**src/rtl/run_ctrl_pkg.sv**
```systemverilog
// Shared state encoding and default widths for the processor run controller.
package run_ctrl_pkg;

   typedef enum logic [1:0] {
      ST_HALT = 2'b00,
      ST_RUN  = 2'b01,
      ST_STEP = 2'b10,
      ST_DONE = 2'b11
   } run_state_t;

   localparam int CNT_W_DEFAULT = 16;

endpackage

```
**src/rtl/sync_edge.sv**
```systemverilog
// Two-flop synchronizer for an asynchronous board input, with a registered
// rising-edge detect on the synchronized level.
module sync_edge (
   input  logic clock,
   input  logic resetn,
   input  logic din,
   output logic level,
   output logic rise
);

   logic meta_p0;
   logic sync_p1;
   logic prev_p2;

   always_ff @(posedge clock or negedge resetn) begin
      if (!resetn) begin
         meta_p0 <= 1'b0;
         sync_p1 <= 1'b0;
         prev_p2 <= 1'b0;
      end else begin
         meta_p0 <= din;
         sync_p1 <= meta_p0;
         prev_p2 <= sync_p1;
      end
   end

   assign level = sync_p1;
   assign rise  = sync_p1 & ~prev_p2;

endmodule

```
**src/rtl/run_controller.sv**
```systemverilog
// Execution controller: gates the multicycle datapath through cpu_en to give
// free-run, single-step, halt-request and PC-breakpoint modes, plus counters.
module run_controller
   import run_ctrl_pkg::*;
#(
   parameter int PC_W  = 8,
   parameter int CNT_W = CNT_W_DEFAULT
) (
   input  logic             clock,
   input  logic             resetn,
   input  logic             run_req,
   input  logic             step_req,
   input  logic             halt_req,
   input  logic             bp_en,
   input  logic [PC_W-1:0]  bp_addr,
   input  logic [PC_W-1:0]  pc,
   input  logic             ir_load,
   input  logic             stop,
   output logic             cpu_en,
   output logic [1:0]       state,
   output logic             bp_hit,
   output logic [CNT_W-1:0] cycle_count,
   output logic [CNT_W-1:0] instr_count
);

   localparam logic [CNT_W-1:0] CNT_ONE = {{(CNT_W-1){1'b0}}, 1'b1};

   function automatic logic [CNT_W-1:0] sat_inc(input logic [CNT_W-1:0] v);
      return (&v) ? v : v + CNT_ONE;
   endfunction

   run_state_t state_q;
   logic       first;
   logic       halt_pend;
   logic       bp_hit_q;
   logic       run_sync;
   logic       run_rise_unused;
   logic       step_sync_unused;
   logic       step_edge;
   logic       bp_match;
   logic       boundary;
   logic       pend_any;
   logic       running;
   logic       halt_now;

   sync_edge u_run_sync (
      .clock  (clock),
      .resetn (resetn),
      .din    (run_req),
      .level  (run_sync),
      .rise   (run_rise_unused)
   );

   sync_edge u_step_sync (
      .clock  (clock),
      .resetn (resetn),
      .din    (step_req),
      .level  (step_sync_unused),
      .rise   (step_edge)
   );

   // The first enabled cycle after leaving HALT never halts, so resuming on a
   // breakpointed PC still fetches that instruction.
   assign bp_match = bp_en & (pc == bp_addr);
   assign boundary = ir_load & ~first;
   assign pend_any = halt_pend | halt_req;
   assign running  = (state_q == ST_RUN) | (state_q == ST_STEP);

   always_comb begin
      halt_now = 1'b0;
      case (state_q)
         ST_RUN:  halt_now = boundary & (pend_any | ~run_sync | bp_match);
         ST_STEP: halt_now = boundary;
         default: halt_now = 1'b0;
      endcase
   end

   assign cpu_en = running & ~halt_now;
   assign state  = state_q;
   assign bp_hit = bp_hit_q;

   always_ff @(posedge clock or negedge resetn) begin
      if (!resetn) begin
         state_q   <= ST_HALT;
         first     <= 1'b0;
         halt_pend <= 1'b0;
         bp_hit_q  <= 1'b0;
      end else begin
         case (state_q)
            ST_HALT: begin
               if (run_sync) begin
                  state_q   <= ST_RUN;
                  first     <= 1'b1;
                  halt_pend <= 1'b0;
                  bp_hit_q  <= 1'b0;
               end else if (step_edge) begin
                  state_q   <= ST_STEP;
                  first     <= 1'b1;
                  halt_pend <= 1'b0;
                  bp_hit_q  <= 1'b0;
               end
            end
            ST_RUN, ST_STEP: begin
               if (cpu_en) first <= 1'b0;
               if (halt_req) halt_pend <= 1'b1;
               if (cpu_en & stop) begin
                  state_q <= ST_DONE;
               end else if (halt_now) begin
                  state_q <= ST_HALT;
                  if (bp_match) bp_hit_q <= 1'b1;
               end
            end
            ST_DONE: begin
            end
            default: state_q <= ST_HALT;
         endcase
      end
   end

   always_ff @(posedge clock or negedge resetn) begin
      if (!resetn) begin
         cycle_count <= '0;
         instr_count <= '0;
      end else if (cpu_en) begin
         cycle_count <= sat_inc(cycle_count);
         if (ir_load) instr_count <= sat_inc(instr_count);
      end
   end

endmodule

```
**config.mk**
```make
export PLATFORM = ihp-sg13g2
export DESIGN_NAME = run_controller
export DESIGN_NICKNAME = d
export VERILOG_FILES = /design/src/rtl/run_ctrl_pkg.sv /design/src/rtl/sync_edge.sv /design/src/rtl/run_controller.sv
export SDC_FILE = /design/constraint.sdc
export NUM_CORES = 1
export LEC_CHECK = 0
export ABC_AREA = 1
export BUFFER_PORTS_ARGS = -buffer_cell sg13g2_buf_2
export CORE_AREA = 25 25 118 121
export DETAILED_ROUTE_END_ITERATION = 6
export DIE_AREA = 0 0 143 146
export PLACE_DENSITY = 0.84
export SLEW_MARGIN = 20
export SYNTH_ARGS = -nofsm -noshare
export SYNTH_HDL_FRONTEND = slang
export SYNTH_SLANG_ARGS = --single-unit
```
**constraint.sdc**
```tcl
create_clock -name clock -period 3.6 [get_ports clock]
set_input_delay 0.18 -clock clock [delete_from_list [all_inputs] [get_ports clock]]
set_output_delay 0.18 -clock clock [all_outputs]
set_load 0.01 [all_outputs]
```
**ihp-sg13g2_excerpts/config.mk**
```make
# From ihp-sg13g2/config.mk (excerpt)
# A value set with ?= is a default, which the design's own settings replace.
export DONT_USE_CELLS += \
sg13g2_lgcp_1 \
sg13g2_sighold \
sg13g2_slgcp_1 \
sg13g2_dfrbp_2
export IO_PLACER_V ?= Metal2
export IO_PLACER_H ?= Metal3
export MIN_ROUTING_LAYER    ?= Metal2
export MAX_ROUTING_LAYER    ?= Metal5
```
**ihp-sg13g2_excerpts/tech.lef**
```lef
# From ihp-sg13g2/lef/sg13g2_tech.lef (excerpt)
LAYER Metal2
  TYPE ROUTING ;
  DIRECTION VERTICAL ;
  PITCH 0.48 ;
  WIDTH 0.20 ;
END Metal2
LAYER Metal3
  TYPE ROUTING ;
  DIRECTION HORIZONTAL ;
  PITCH 0.42 ;
  WIDTH 0.20 ;
END Metal3
LAYER Metal4
  TYPE ROUTING ;
  DIRECTION VERTICAL ;
  PITCH 0.48 ;
  WIDTH 0.20 ;
END Metal4
LAYER Metal5
  TYPE ROUTING ;
  DIRECTION HORIZONTAL ;
  PITCH 0.42 ;
  WIDTH 0.20 ;
END Metal5
# From ihp-sg13g2/lef/sg13g2_stdcell.lef (excerpt)
SITE CoreSite
  CLASS CORE ;
  SIZE 0.48 BY 3.78 ;
END CoreSite
```
**ihp-sg13g2_excerpts/setRC.tcl**
```tcl
# From ihp-sg13g2/setRC.tcl (excerpt)
# Resistance in kohm and capacitance in pF, per um of wire. Final timing uses extracted values instead.
set_layer_rc -layer Metal2 -resistance 2.53519E-03 -capacitance 1.69121E-04
set_layer_rc -layer Metal3 -resistance 1.54329E-03 -capacitance 1.82832E-04
set_layer_rc -layer Metal4 -resistance 6.31424E-04 -capacitance 1.66454E-04
set_layer_rc -layer Metal5 -resistance 6.84051E-04 -capacitance 8.57431E-05
set_wire_rc -signal -resistance 2.07259E-03 -capacitance 1.73072E-04
set_wire_rc -clock -resistance 2.48603E-03 -capacitance 1.44812E-04
```
**ihp-sg13g2_excerpts/cells.lib**
```liberty
/* An excerpt, not the whole library; the values are those that the flow read. Cells: for some kinds
   of gate, the type with the most total area after synthesis of the first run. Some cells of the
   worst setup path after synthesis of the first run are included. Some of that path's arcs have
   their delay table, with only the index points near the path's slews and loads. Other cells,
   attributes and tables are omitted. */
/* ihp-sg13g2/lib/sg13g2_stdcell_typ_1p20V_25C.lib */
library (sg13g2_stdcell_typ_1p20V_25C) {
  delay_model : table_lookup;
  capacitive_load_unit (1,pf);
  leakage_power_unit : "1pW";
  time_unit : "1ns";
  voltage_unit : "1V";
  nom_temperature : 25;
  nom_voltage : 1.2;
  operating_conditions (sg13g2_stdcell_typ_1p20V_25C) {
    process : 1;
    temperature : 25;
    voltage : 1.2;
  }
  lu_table_template (TIMING_DELAY_7x7ds1) {
    variable_1 : input_net_transition;
    variable_2 : total_output_net_capacitance;
  }
  cell (sg13g2_buf_4) {
    area : 14.5152;
    pin (X) {
      direction : "output";
      function : "A";
      timing () {
        related_pin : "A";
        timing_sense : positive_unate;
        timing_type : combinational;
        cell_fall (TIMING_DELAY_7x7ds1) {
          index_1 ("0.0186, 0.0966");
          index_2 ("0.001, 0.0936");
          values ( \
            "0.0624446, 0.126646", \
            "0.0998451, 0.165055" \
          );
        }
      }
    }
    pin (A) {
      direction : "input";
      capacitance : 0.00370215;
    }
  }
  cell (sg13g2_buf_8) {
    area : 23.5872;
    pin (X) {
      direction : "output";
      function : "A";
      timing () {
        related_pin : "A";
        timing_sense : positive_unate;
        timing_type : combinational;
        cell_rise (TIMING_DELAY_7x7ds1) {
          index_1 ("0.0186, 0.0966");
          index_2 ("0.001, 0.1872");
          values ( \
            "0.0558704, 0.128711", \
            "0.0936785, 0.167695" \
          );
        }
      }
    }
    pin (A) {
      direction : "input";
      capacitance : 0.00856578;
    }
  }
  cell (sg13g2_dfrbpq_1) {
    area : 48.9888;
    cell_leakage_power : 510.516;
    pin (Q) {
      direction : "output";
      function : "IQ";
      timing () {
        related_pin : "CLK";
        timing_sense : non_unate;
        timing_type : rising_edge;
        cell_rise (TIMING_DELAY_7x7ds1) {
          index_1 ("0.0186, 0.0966");
          index_2 ("0.0234, 0.039, 0.0648");
          values ( \
            "0.221556, 0.264872, 0.336742", \
            "0.259702, 0.303134, 0.374646" \
          );
        }
      }
    }
    pin (CLK) {
      direction : "input";
      capacitance : 0.00276968;
    }
    pin (D) {
      direction : "input";
      capacitance : 0.00141962;
    }
    pin (RESET_B) {
      direction : "input";
      capacitance : 0.00508666;
    }
    ff (IQ,IQN) {
      clear : "RESET_B'";
      clocked_on : "CLK";
      next_state : "D";
    }
  }
  cell (sg13g2_inv_1) {
    area : 5.4432;
    cell_leakage_power : 63.0032;
    pin (Y) {
      direction : "output";
      function : "!(A)";
    }
    pin (A) {
      direction : "input";
      capacitance : 0.00286745;
    }
  }
  cell (sg13g2_nand2_1) {
    area : 7.2576;
    cell_leakage_power : 81.2456;
    pin (Y) {
      direction : "output";
      function : "!(A*B)";
      timing () {
        related_pin : "A";
        timing_sense : negative_unate;
        timing_type : combinational;
        cell_rise (TIMING_DELAY_7x7ds1) {
          index_1 ("0.0186, 0.0966, 0.174");
          index_2 ("0.001, 0.0234");
          values ( \
            "0.022718, 0.0868603", \
            "0.0437056, 0.129513", \
            "0.0541793, 0.163308" \
          );
        }
      }
    }
    pin (A) {
      direction : "input";
      capacitance : 0.00288593;
    }
    pin (B) {
      direction : "input";
      capacitance : 0.00297812;
    }
  }
  cell (sg13g2_nand4_1) {
    area : 10.8864;
    pin (Y) {
      direction : "output";
      function : "!(A*B*C*D)";
      timing () {
        related_pin : "A";
        timing_sense : negative_unate;
        timing_type : combinational;
        cell_fall (TIMING_DELAY_7x7ds1) {
          index_1 ("0.0966, 0.174");
          index_2 ("0.001, 0.0234");
          values ( \
            "0.0832838, 0.269501", \
            "0.101703, 0.302745" \
          );
        }
      }
    }
    pin (A) {
      direction : "input";
      capacitance : 0.00287103;
    }
    pin (B) {
      direction : "input";
      capacitance : 0.00301034;
    }
    pin (C) {
      direction : "input";
      capacitance : 0.00302907;
    }
    pin (D) {
      direction : "input";
      capacitance : 0.00299934;
    }
  }
  cell (sg13g2_nor3_2) {
    area : 16.3296;
    pin (Y) {
      direction : "output";
      function : "!(A+B+C)";
      timing () {
        related_pin : "C";
        timing_sense : negative_unate;
        timing_type : combinational;
        cell_rise (TIMING_DELAY_7x7ds1) {
          index_1 ("0.0186, 0.0966, 0.174, 0.3294");
          index_2 ("0.001, 0.0468");
          values ( \
            "0.0462979, 0.253526", \
            "0.0695274, 0.282839", \
            "0.0837911, 0.313448", \
            "0.103388, 0.372808" \
          );
        }
      }
    }
    pin (A) {
      direction : "input";
      capacitance : 0.00575969;
    }
    pin (B) {
      direction : "input";
      capacitance : 0.0057518;
    }
    pin (C) {
      direction : "input";
      capacitance : 0.00557185;
    }
  }
  cell (sg13g2_xnor2_1) {
    area : 14.5152;
    cell_leakage_power : 194.767;
    pin (Y) {
      direction : "output";
      function : "!(A^B)";
    }
    pin (A) {
      direction : "input";
      capacitance : 0.00562179;
    }
    pin (B) {
      direction : "input";
      capacitance : 0.00508831;
    }
  }
}
```
### The excerpt's cells in the synthesized netlist of the first run

Instances and area
* dfrbpq_1: count 42, area of all instances 2057.5 um2
* nand2_1: count 63, area of all instances 457.2 um2
* xnor2_1: count 12, area of all instances 174.2 um2
* inv_1: count 22, area of all instances 119.8 um2
* nor3_2: count 4, area of all instances 65.3 um2
* buf_8: count 2, area of all instances 47.2 um2
* buf_4: count 2, area of all instances 29.0 um2
* nand4_1: count 2, area of all instances 21.8 um2
* types not in the excerpt (15): count 122, area of all instances 1186.5 um2
* total: count 271, area of all instances 4158.5 um2

### Cell delays on the worst setup path before layout of the first run

No wires, ideal clock.

* path kind: register to register
* clock arrival at the launching flip-flop: 0.0000 ns

Arcs
* dfrbpq_1: arc CLK->Q, transitions rise->rise, slew at the input 0.0000 ns, fanout 5, load 0.0275 pF, cell delay 0.2239 ns, output arrival 0.2239 ns
* nand2_2: arc A->Y, transitions rise->fall, slew at the input 0.1196 ns, fanout 3, load 0.0136 pF, cell delay 0.0876 ns, output arrival 0.3114 ns
* nor3_2: arc C->Y, transitions fall->rise, slew at the input 0.0682 ns, fanout 5, load 0.0170 pF, cell delay 0.1349 ns, output arrival 0.4463 ns
* nand4_1: arc A->Y, transitions rise->fall, slew at the input 0.1462 ns, fanout 3, load 0.0136 pF, cell delay 0.2054 ns, output arrival 0.6517 ns
* nor3_2: arc C->Y, transitions fall->rise, slew at the input 0.1944 ns, fanout 5, load 0.0170 pF, cell delay 0.1685 ns, output arrival 0.8202 ns
* nand4_1: arc A->Y, transitions rise->fall, slew at the input 0.1622 ns, fanout 3, load 0.0133 pF, cell delay 0.2082 ns, output arrival 1.0284 ns
* nor3_2: arc C->Y, transitions fall->rise, slew at the input 0.1936 ns, fanout 3, load 0.0088 pF, cell delay 0.1264 ns, output arrival 1.1548 ns
* nand3_1: arc A->Y, transitions rise->fall, slew at the input 0.1157 ns, fanout 1, load 0.0036 pF, cell delay 0.0907 ns, output arrival 1.2455 ns
* buf_4: arc A->X, transitions fall->fall, slew at the input 0.0703 ns, fanout 6, load 0.0204 pF, cell delay 0.1009 ns, output arrival 1.3463 ns
* nand2_2: arc A->Y, transitions fall->rise, slew at the input 0.0321 ns, fanout 5, load 0.0204 pF, cell delay 0.0535 ns, output arrival 1.3998 ns
* buf_8: arc A->X, transitions rise->rise, slew at the input 0.0647 ns, fanout 10, load 0.0568 pF, cell delay 0.1003 ns, output arrival 1.5001 ns
* nand2_2: arc A->Y, transitions rise->fall, slew at the input 0.0431 ns, fanout 1, load 0.0028 pF, cell delay 0.0386 ns, output arrival 1.5388 ns
* nand2_1: arc A->Y, transitions fall->rise, slew at the input 0.0344 ns, fanout 1, load 0.0014 pF, cell delay 0.0282 ns, output arrival 1.5670 ns

* data arrival time: 1.5670 ns
* data required time: 3.4813 ns
* path slack: 1.9143 ns

==> qor.yml, run 1 <==
cts_setup_buffers: 0
synth_area_per_cell_um2: 15.35
syn_inst: 271
synth_ff_type: "dfrbpq_1"
clk_path_buf_depth: 2
finalHoldViolCount: 0
nets: 371
timing.fmax_mhz: 429.8
critical_path_required_ns: 3.71
clkTransAtPathRegs_ns: 0.04
antenna_found_initial: 0
wl_metal4_um: 155
coreArea_mm2: 0.008709
cp-end-kind: "flip-flop"
ios: 60
critPathLaunchType: "flip-flop"
insertion_delay_ns: 0.23
synth_most_common_cell: "nand2_1"
post_drt_wl_per_cell_um: 22.11
maxCapViolCount: 0
grt_pass1_wl_mm: 12.30
ys_ff_latch: 42
skew_ns: 0.003387
ys_seq_area_share_pct: 49.48
grt_overflow: 0
synth.area.top_cells: "dfrbpq_1, nand2_1, nand3_1"
antenna_cells: 0
r2r_start: "cycle_count[1]"
power.total_mw: 1.328
setup_tns_ns: 0
cts_resized: 0
pwr_density_cell_mw_per_mm2: 273.9
min_from: "run_req"
start_util_pct: 47.75
syn_nets: 295
min_path_type: "in2reg"
grt_pass1_vias: 2002
synthDistinctLibCells: 23
worst-r2r-cell-count: 11
yosysTopAreaCell: "dfrbpq_1"
cts_tree: "done"
worst_slew_pin_slew_ns: 0.2980
vias_per_cell: 5.436
setup_viol: 0
htree_levels: 3
hold_buffers: 0
whs_ns: 0.03528
cp_max_fo: 8
worstReg2RegEnd: "cycle_count[7]"
slew_headroom_pct: 88.12
rows: 25
grt_use_total_pct: 5.349
fp.dieW_um: 143
ant_nets: 0
die_area_mm2: 0.02088
cts.sinks: 42
num-fill-cells: 502
num_vias: 1908
utilization_pct: 55.69
criticalPathCategory: "reg2reg"
wl_metal2_mm: 4.358
dp_cells: 336
grt_max_degree: 9
hpwlAfterDp_mm: 6.297
whs_endpoint: "u_run_sync.meta_p0"
wirelength_mm: 7.762
dr_wl_metal3_mm: 3.248
root_buffer: "buf_4"
netlist.area_leader.share_pct: 49.48
hold_depth: 1
rrSetupSlack_ns: 1.27
drc: 0
taps: 0
min_period_ns: 2.326
ys.warnings.count: 1
port_buffers: 59
final_cell_count_no_fill: 351
p_leak_nw: 259.3
ir_worst_vdd_mv: 4.524
areaGrowthSynthToFinish_pct: 16.62
synth_top_cells_by_count: "nand2_1, dfrbpq_1, nand3_1"
drt_first_pass_iters: 4
top_layer_used: "Metal4"
netlist_area_mm2: 0.004159
drv_fanout: 0
finalCritPeriodShare_pct: 64.62
slew_viol_final: 0
status: "finished clean"
critPathArrivalTime_ns: 2.43
die_y_um: 146
drive_gt1_share_pct: 25.36
gp_congestion: 0.5063
rsz0062_at_grt: "false"
numCtsBuffers: 9
dr.first_iter.drc_count: 96
==> critical path, cell delays in order (launching register included) <==
cell      delay, ns
dfrbpq_1       0.23
nand2_2        0.10
nor3_2         0.16
nand4_1        0.27
nor3_2         0.21
nand4_1        0.24
nor3_2         0.15
nand3_1        0.30
nand2_2        0.16
buf_1          0.26
nand2_2        0.08
nand2_1        0.04
==> cell type report <==
type | instances | area, um^2 | area share, %
Multi-Input combinational cell | 198 | 1865 | 38.46
Timing Repair Buffer | 74 | 644.1 | 13.28
Sequential cell | 42 | 2058 | 42.42
Clock inverter | 6 | 32.66 | 0.6734
Inverter | 22 | 119.8 | 2.469
Clock buffer | 9 | 130.6 | 2.694
==> cells by family after synthesis <==
kind of cell | count (synthesis) | share of synthesized area [%]
buffers and inverters | 31 | 5.672
AOI/OAI and AO/OA | 21 | 4.667
DFF | 42 | 49.48
and+or+nand+nor | 153 | 31.81
xor gates and xnor gates | 24 | 8.377
==> metrics by stage <==
step | instance area (um^2) | worst slack (ns)
finish | 4850 | 1.274
global route | 4850 | 1.042
CTS | 4850 | 1.308
detailed placement | 4687 | 1.332
global placement | 4687 | 1.463
floorplan | 4159 | 1.914
==> how the worst max path moves through the flow <==
stage,from,end,slack (ns),cells past startpoint
after floorplan,cycle_count[0],cycle_count[9],1.91,12
after global placement,cycle_count[0],cycle_count[12],1.46,11
after detailed placement,cycle_count[0],cycle_count[12],1.33,11
after CTS,cycle_count[0],cycle_count[7],1.31,11
after global routing,cycle_count[0],cycle_count[10],1.04,11
final,cycle_count[1],cycle_count[7],1.27,11
==> metal layers <==
metal   up-vias  track usage [%]
Metal1     1061                -
Metal2      823            13.51
Metal3       24            8.378
Metal4        0                0
Metal5        -                0
==> cell usage in the layout, fill, tap and decap left out, drive strengths merged <==
cell type and count:
inv 28, nand3b 2, xor2 12, o21ai 8, nor2 14, nand2 78
nor2b 9, dfrbpq 42, xnor2 12, nor3 9, nand2b 3, nand3 35
and2 1, a21oi 11, nand4 2, a22oi 2, buf 83
==> report_power, final <==
part | internal [mW] | switching [mW]
Sequential | 0.728 | 0.0495
Combinational | 0.132 | 0.217
Clock | 0.0967 | 0.105
Total | 0.956 | 0.372
No activity file was read; power rests on OpenSTA's default activity.
==> run 2, diff against run 1 <==
--- a/config.mk
+++ b/config.mk
@@ -7,10 +7,10 @@
 export LEC_CHECK = 0
 export ABC_AREA = 1
 export BUFFER_PORTS_ARGS = -buffer_cell sg13g2_buf_2
-export CORE_AREA = 25 25 118 121
+export CORE_AREA = 25 25 119 122
 export DETAILED_ROUTE_END_ITERATION = 6
-export DIE_AREA = 0 0 143 146
-export PLACE_DENSITY = 0.84
+export DIE_AREA = 0 0 144 147
+export PLACE_DENSITY = 0.86
 export SLEW_MARGIN = 20
 export SYNTH_ARGS = -nofsm -noshare
 export SYNTH_HDL_FRONTEND = slang
==> constraint.sdc (replaced) <==
create_clock -name clock -period 2.1 [get_ports clock]
set_input_delay 0.105 -clock clock [delete_from_list [all_inputs] [get_ports clock]]
set_output_delay 0.105 -clock clock [all_outputs]
set_load 0.01 [all_outputs]
==> qor.yml, run 2 (synthesis results as in run 1) <==
status: "finished clean"
cts_tree: "done"
final_cell_mix: "nand2_1, buf_2, dfrbpq_1, nand3_1, inv_1"
die_area_mm2: 0.02117  # +1.4%
vias_per_cell: 5.316  # -2.2%
pre_cts_slack_ns: 0.04614  # -1.286 ns
clkTransAtPathRegs_ns: 0.04  # about the same
insertion_delay_ns: 0.23  # about the same
areaGrowthSynthToFinish_pct: 20.03
ios: 60  # unchanged
drv_fanout: 0  # unchanged
root_buffer: "buf_4"
num_vias: 1935  # +1.4%
num-fill-cells: 494  # -1.6%
crit_path_top_delay_cell: "dfrbpq_1"
grt_use_total_pct: 5.236  # -0.11 points
net-switching-power_mw: 0.6345  # +71%
antenna_found_initial: 0  # unchanged
skew_ns: 0.006807  # +0.003420 ns
min_path_type: "in2reg"
cts.sinks: 42  # unchanged
setup_slack_ns: 0.1659  # -1.108 ns
critPathLaunchType: "flip-flop"
final_cell_count_no_fill: 364  # +3.7%
coreArea_mm2: 0.008800  # +1.0%
ant_nets: 0  # unchanged
hpwlAfterDp_mm: 6.357  # +0.96%
gp_congestion: 0.5005  # -1.1%
drc: 0  # unchanged
clk_path_buf_depth: 2  # unchanged
htree_levels: 3  # unchanged
worst_slew_pin_slew_ns: 0.2460  # -0.05199 ns
numCtsBuffers: 9  # unchanged
antenna_cells: 0  # unchanged
cp_max_fo: 8  # unchanged
die_y_um: 147  # +0.68%
finalInstanceArea_mm2: 0.004991  # +2.9%
swShare_pct: 27.56  # -0.44 points
critPathArrivalTime_ns: 2.05  # -0.38 ns
grt_pass1_vias: 1947  # -2.7%
path_buf_inv: 3  # +2
grt_max_degree: 9  # unchanged
fp.dieW_um: 144  # +0.70%
pwr_density_cell_mw_per_mm2: 461.2  # +68%
maxCapViolCount: 0  # unchanged
multi_input_area_mm2: 0.001872  # +0.39%
drt_first_pass_iters: 4  # unchanged
grt_overflow: 0  # unchanged
rows: 25  # unchanged
p_leak_nw: 262.9  # +1.4%
criticalPathCategory: "reg2reg"
whs_ns: 0.08118  # +0.04590 ns
nets: 384  # +3.5%
start_util_pct: 47.26  # -0.49 points
power.total_mw: 2.302  # +73%
grt_pass1_wl_mm: 12.44  # +1.1%
p_comb_share_pct: 27.3  # +1.0 points
drive_gt1_share_pct: 26.10  # +0.74 points
crit_chain: "nand2_2, nor3_2, nand4_1, buf_2, nor3_2, nand4_1, nor3_2, nand3_1, buf_1, buf_1, nand3_1, nand2_1"
ff_latch_area_mm2: 0.002058  # unchanged
critical_path_required_ns: 2.22  # -1.49 ns
slew_viol_final: 0  # unchanged
finalHoldViolCount: 0  # unchanged
wirelength_mm: 8.004  # +3.1%
cp_top_family: "simple AND/OR/NAND/NOR gates"
finalCritPeriodShare_pct: 92.10  # +27 points
dp_cells: 339  # +0.89%
setup_viol: 0  # unchanged
min_period_ns: 1.934  # -0.3924 ns
p_seq_share_pct: 57.6  # -0.9 points
place_area_mm2: 0.004727  # +0.85%
port_buffers: 59  # unchanged
taps: 0  # unchanged
cp-end-kind: "flip-flop"
power.internal_mw: 1.667  # +74%
post_drt_wl_per_cell_um: 21.99  # -0.57%
timing.fmax_mhz: 517.0  # +20%
crit_top_cell: "nor3_2"
clockPowerShare_pct: 15.1  # about the same
slew_headroom_pct: 90.19  # +2.1 points
ir_worst_vdd_mv: 3.607  # -20%
dr.first_iter.drc_count: 99  # +3.1%
cpPeakStageDelay_ns: 0.23  # -0.07 ns
-- run 2: cell count changes in the layout (fill, tap and decap cells not counted), sizes merged --
cell | before | now
buf | 83 | 94
dlygate4sd3 | 0 | 2
-- run 2: final timing paths --
check,end,slack (ns),start,cells after the start
setup / recovery,cycle_count[7],0.17,cycle_count[0],12
hold / removal,halt_pend,0.08,halt_req,3
setup reg to reg,cycle_count[7],0.17,cycle_count[0],12
hold reg to reg,u_step_sync.level,0.20,u_step_sync.meta_p0,0
max in group asynchronous,cycle_count[4],1.38,resetn,4
min in group asynchronous,instr_count[0],0.10,resetn,1
-- run 2: final cells by class --
class / instances / share of cell area [%]
sequential: 42 / 41.22
multi-input combinational: 198 / 37.51
timing repair buffer: 87 / 15.59
clock buffer: 9 / 2.617
inverter: 22 / 2.399
clock inverter: 6 / 0.6543
-- run 2: routing by layer --
metal	routed length, um	GRT usage, %	up-vias
Metal4	86	0	0
Metal5	0	0	-
Metal3	3174	7.816	23
Metal1	-	-	1087
Metal2	4744	13.90	825
-- run 2: power groups by stage --
stage                     sequential [mW]  combinational [mW]  clock [mW]
after global routing                 1.34               0.702       0.395
after CTS                            1.33               0.632       0.359
after detailed placement             1.34               0.625           0
after floorplan                      1.35               0.405           0
final                                1.33               0.628       0.347
after global placement               1.34               0.610           0
-- run 2: worst reg2reg max path, stage delays in order, from the launching register on --
cell and delay (ns):
dfrbpq_1 0.23, nand2_2 0.09, nor3_2 0.14, nand4_1 0.15, buf_2 0.12, nor3_2 0.15
nand4_1 0.21, nor3_2 0.14, nand3_1 0.14, buf_1 0.16, buf_1 0.17, nand3_1 0.07
nand2_1 0.05
-- run 2: timing repair --
| item | in CTS | in global routing |
|---|---|---|
| hold buffers | 2 | 0 |
| endpoints found under the hold margin | 2 | 0 |
| setup buffers | 0 | 8 |
| endpoints found under the setup margin | 0 | 28 |
| gates resized for setup | 0 | 3 |
-- run 2: metrics by stage --
stage / setup TNS, ns / util (%)
after floorplan: 0 / -
after global placement: 0 / 53.71
after detailed placement: 0 / 53.71
after CTS: 0 / 55.94
after global routing: -0.1309 / 56.72
final: 0 / 56.72
==> run 3, diff against run 2 <==
--- a/config.mk
+++ b/config.mk
@@ -7,10 +7,11 @@
 export LEC_CHECK = 0
 export ABC_AREA = 1
 export BUFFER_PORTS_ARGS = -buffer_cell sg13g2_buf_2
-export CORE_AREA = 25 25 119 122
+export CORE_AREA = 25 25 128 131
 export DETAILED_ROUTE_END_ITERATION = 6
-export DIE_AREA = 0 0 144 147
-export PLACE_DENSITY = 0.86
+export DIE_AREA = 0 0 153 156
+export PLACE_DENSITY = 0.75
+export SETUP_SLACK_MARGIN = 0.3
 export SLEW_MARGIN = 20
 export SYNTH_ARGS = -nofsm -noshare
 export SYNTH_HDL_FRONTEND = slang
==> qor.yml, run 3 (synthesis results as in run 1) <==
worst_slew_pin_slew_ns: 0.2531  # +0.007077 ns
crit_chain: "nand2_2, nor3_2, nand4_1, buf_2, nor3_2, nand4_1, buf_2, nor3_2, nand3_1, buf_2, buf_2, nand3_1, nand2_1"
start_util_pct: 39.85  # -7.4 points
finalInstanceArea_mm2: 0.005091  # +2.0%
gp_congestion: 0.5192  # +3.7%
setup_viol: 0  # unchanged
pre_cts_slack_ns: 0.1107  # +0.06458 ns
finalCritPeriodShare_pct: 83.22  # -8.9 points
rrSetupSlack_ns: 0.35  # +0.19 ns
grt_use_total_pct: 4.695  # -0.54 points
swShare_pct: 27.30  # -0.27 points
cp-end-kind: "flip-flop"
cpPeakStageDelay_ns: 0.22  # about the same
hpwlAfterDp_mm: 6.471  # +1.8%
ant_nets: 0  # unchanged
net-switching-power_mw: 0.6462  # +1.8%
clkTransAtPathRegs_ns: 0.04  # about the same
whs_ns: 0.06624  # -0.01494 ns
setup_slack_ns: 0.3523  # +0.1864 ns
cts_tree: "done"
drt_first_pass_iters: 4  # unchanged
min_path_type: "in2reg"
p_leak_nw: 360.8  # +37%
drive_gt1_share_pct: 29.03  # +2.9 points
taps: 0  # unchanged
drv_fanout: 0  # unchanged
slew_viol_final: 0  # unchanged
numCtsBuffers: 9  # unchanged
areaGrowthSynthToFinish_pct: 22.43
port_buffers: 59  # unchanged
fp.dieW_um: 153  # +6.3%
clk_path_buf_depth: 2  # unchanged
timing.fmax_mhz: 572.2  # +11%
slew_headroom_pct: 89.91  # -0.28 points
finalHoldViolCount: 0  # unchanged
maxCapViolCount: 0  # unchanged
grt_pass1_vias: 1904  # -2.2%
crit_top_cell: "buf_2"
vias_per_cell: 5.199  # -2.2%
rsz0062_at_grt: "true"
wirelength_mm: 8.254  # +3.1%
ir_worst_vdd_mv: 7.636  # +110%
status: "finished clean"
crit_path_top_delay_cell: "dfrbpq_2"
p_seq_share_pct: 56.7  # -0.9 points
insertion_delay_ns: 0.22  # about the same
final_common_cell: "buf_2"
die_area_mm2: 0.02387  # +13%
worstReg2RegEnd: "cycle_count[9]"
post_drt_wl_per_cell_um: 22.19  # +0.91%
antenna_found_initial: 0  # unchanged
die_y_um: 156  # +6.1%
nets: 392  # +2.1%
cts.sinks: 42  # unchanged
drc: 0  # unchanged
cp_top_family: "simple AND/OR/NAND/NOR gates"
critPathLaunchType: "flip-flop"
utilization_pct: 48.79  # -7.9 points
whs_endpoint: "halt_pend"
htree_levels: 3  # unchanged
final_cell_mix: "buf_2, nand2_1, dfrbpq_1, nand3_1, inv_1"
min_from: "halt_req"
hold_depth: 3  # unchanged
grt_pass1_wl_mm: 12.53  # +0.70%
pwr_density_cell_mw_per_mm2: 465.0  # +0.81%
coreArea_mm2: 0.01043  # +19%
cp_max_fo: 7  # -1
criticalPathCategory: "reg2reg"
ios: 60  # unchanged
root_buffer: "buf_4"
antenna_cells: 0  # unchanged
path_buf_inv: 4  # +1
worst-r2r-cell-count: 13  # +1
grt_max_degree: 9  # unchanged
min_period_ns: 1.748  # -0.1864 ns
p_comb_share_pct: 28.8  # +1.5 points
power.internal_mw: 1.721  # +3.2%
num_vias: 1934  # -0.052%
grt_overflow: 0  # unchanged
dr.first_iter.drc_count: 107  # +8.1%
r2r_start: "cycle_count[0]"
place_area_mm2: 0.004725  # about the same
critPathArrivalTime_ns: 1.85  # -0.20 ns
skew_ns: 0.003754  # -0.003052 ns
setup_tns_ns: 0  # unchanged
clockPowerShare_pct: 14.4  # -0.7 points
critical_path_required_ns: 2.21  # about the same
rows: 27  # +8.0%
[run 3: cell types whose count changed in the layout (fill, tap and decap cells not counted), sizes merged]
cell | before | now
buf | 94 | 102
[run 3: area by class of cell]
class,instances,area (um^2)
clock buffers,9,130.6
clock inverters,6,32.66
fillers,607,5343
inverters,22,119.8
multi-input cells,198,1880
flip-flops and latches,42,2067
repair buffers,95,861.8
[run 3: layer usage]
| metal | track usage (%) | up-vias | wire, um | part of all wire, % |
|---|---|---|---|---|
| Metal4 | 0 | 0 | 34 | 0.41 |
| Metal3 | 7.120 | 15 | 3258 | 39 |
| Metal2 | 12.32 | 814 | 4962 | 60 |
| Metal5 | 0 | - | 0 | 0 |
| Metal1 | - | 1105 | - | - |
[run 3: worst min-delay path, delay by kind of cell]
kind,cells,cell delay [ns]
buffers and inverters,1,0.05
and+or+nand+nor,1,0.04
AOI/OAI and AO/OA,1,0.04
[run 3: what timing repair did]
| item | CTS | global route |
|---|---|---|
| pin swaps | 5 | 4 |
| setup endpoints to repair | 28 | 29 |
| setup buffers | 5 | 11 |
| resized for setup | 5 | 10 |
| hold endpoints to repair | 2 | 0 |
| hold buffers | 2 | 0 |
| gates cloned | 0 | 0 |
[run 3: how the worst max path moves through the flow]
stage | from | to | slack [ns] | cells after the start
3_3_place_gp | cycle_count[1] | cycle_count[10] | 0.22 | 11
6_report | cycle_count[0] | cycle_count[9] | 0.35 | 13
4_1_cts | cycle_count[0] | cycle_count[9] | 0.33 | 13
3_5_place_dp | cycle_count[0] | cycle_count[13] | 0.11 | 11
2_1_floorplan | cycle_count[0] | cycle_count[9] | 0.41 | 12
5_1_grt | cycle_count[0] | cycle_count[9] | 0.25 | 13
[run 3: power by group through the flow]
stage / registers (mW) / logic (mW) / clock network [mW]
floorplan: 1.35 / 0.405 / 0
detailed placement: 1.35 / 0.630 / 0
finish: 1.34 / 0.682 / 0.342
global route: 1.36 / 0.763 / 0.382
global placement: 1.34 / 0.615 / 0
CTS: 1.34 / 0.638 / 0.352
[run 3: through the flow]
step	cells	power, mW
after floorplan	271	1.753
after global placement	339	1.955
after detailed placement	339	1.977
after CTS	361	2.326
after global routing	372	2.503
final	372	2.367
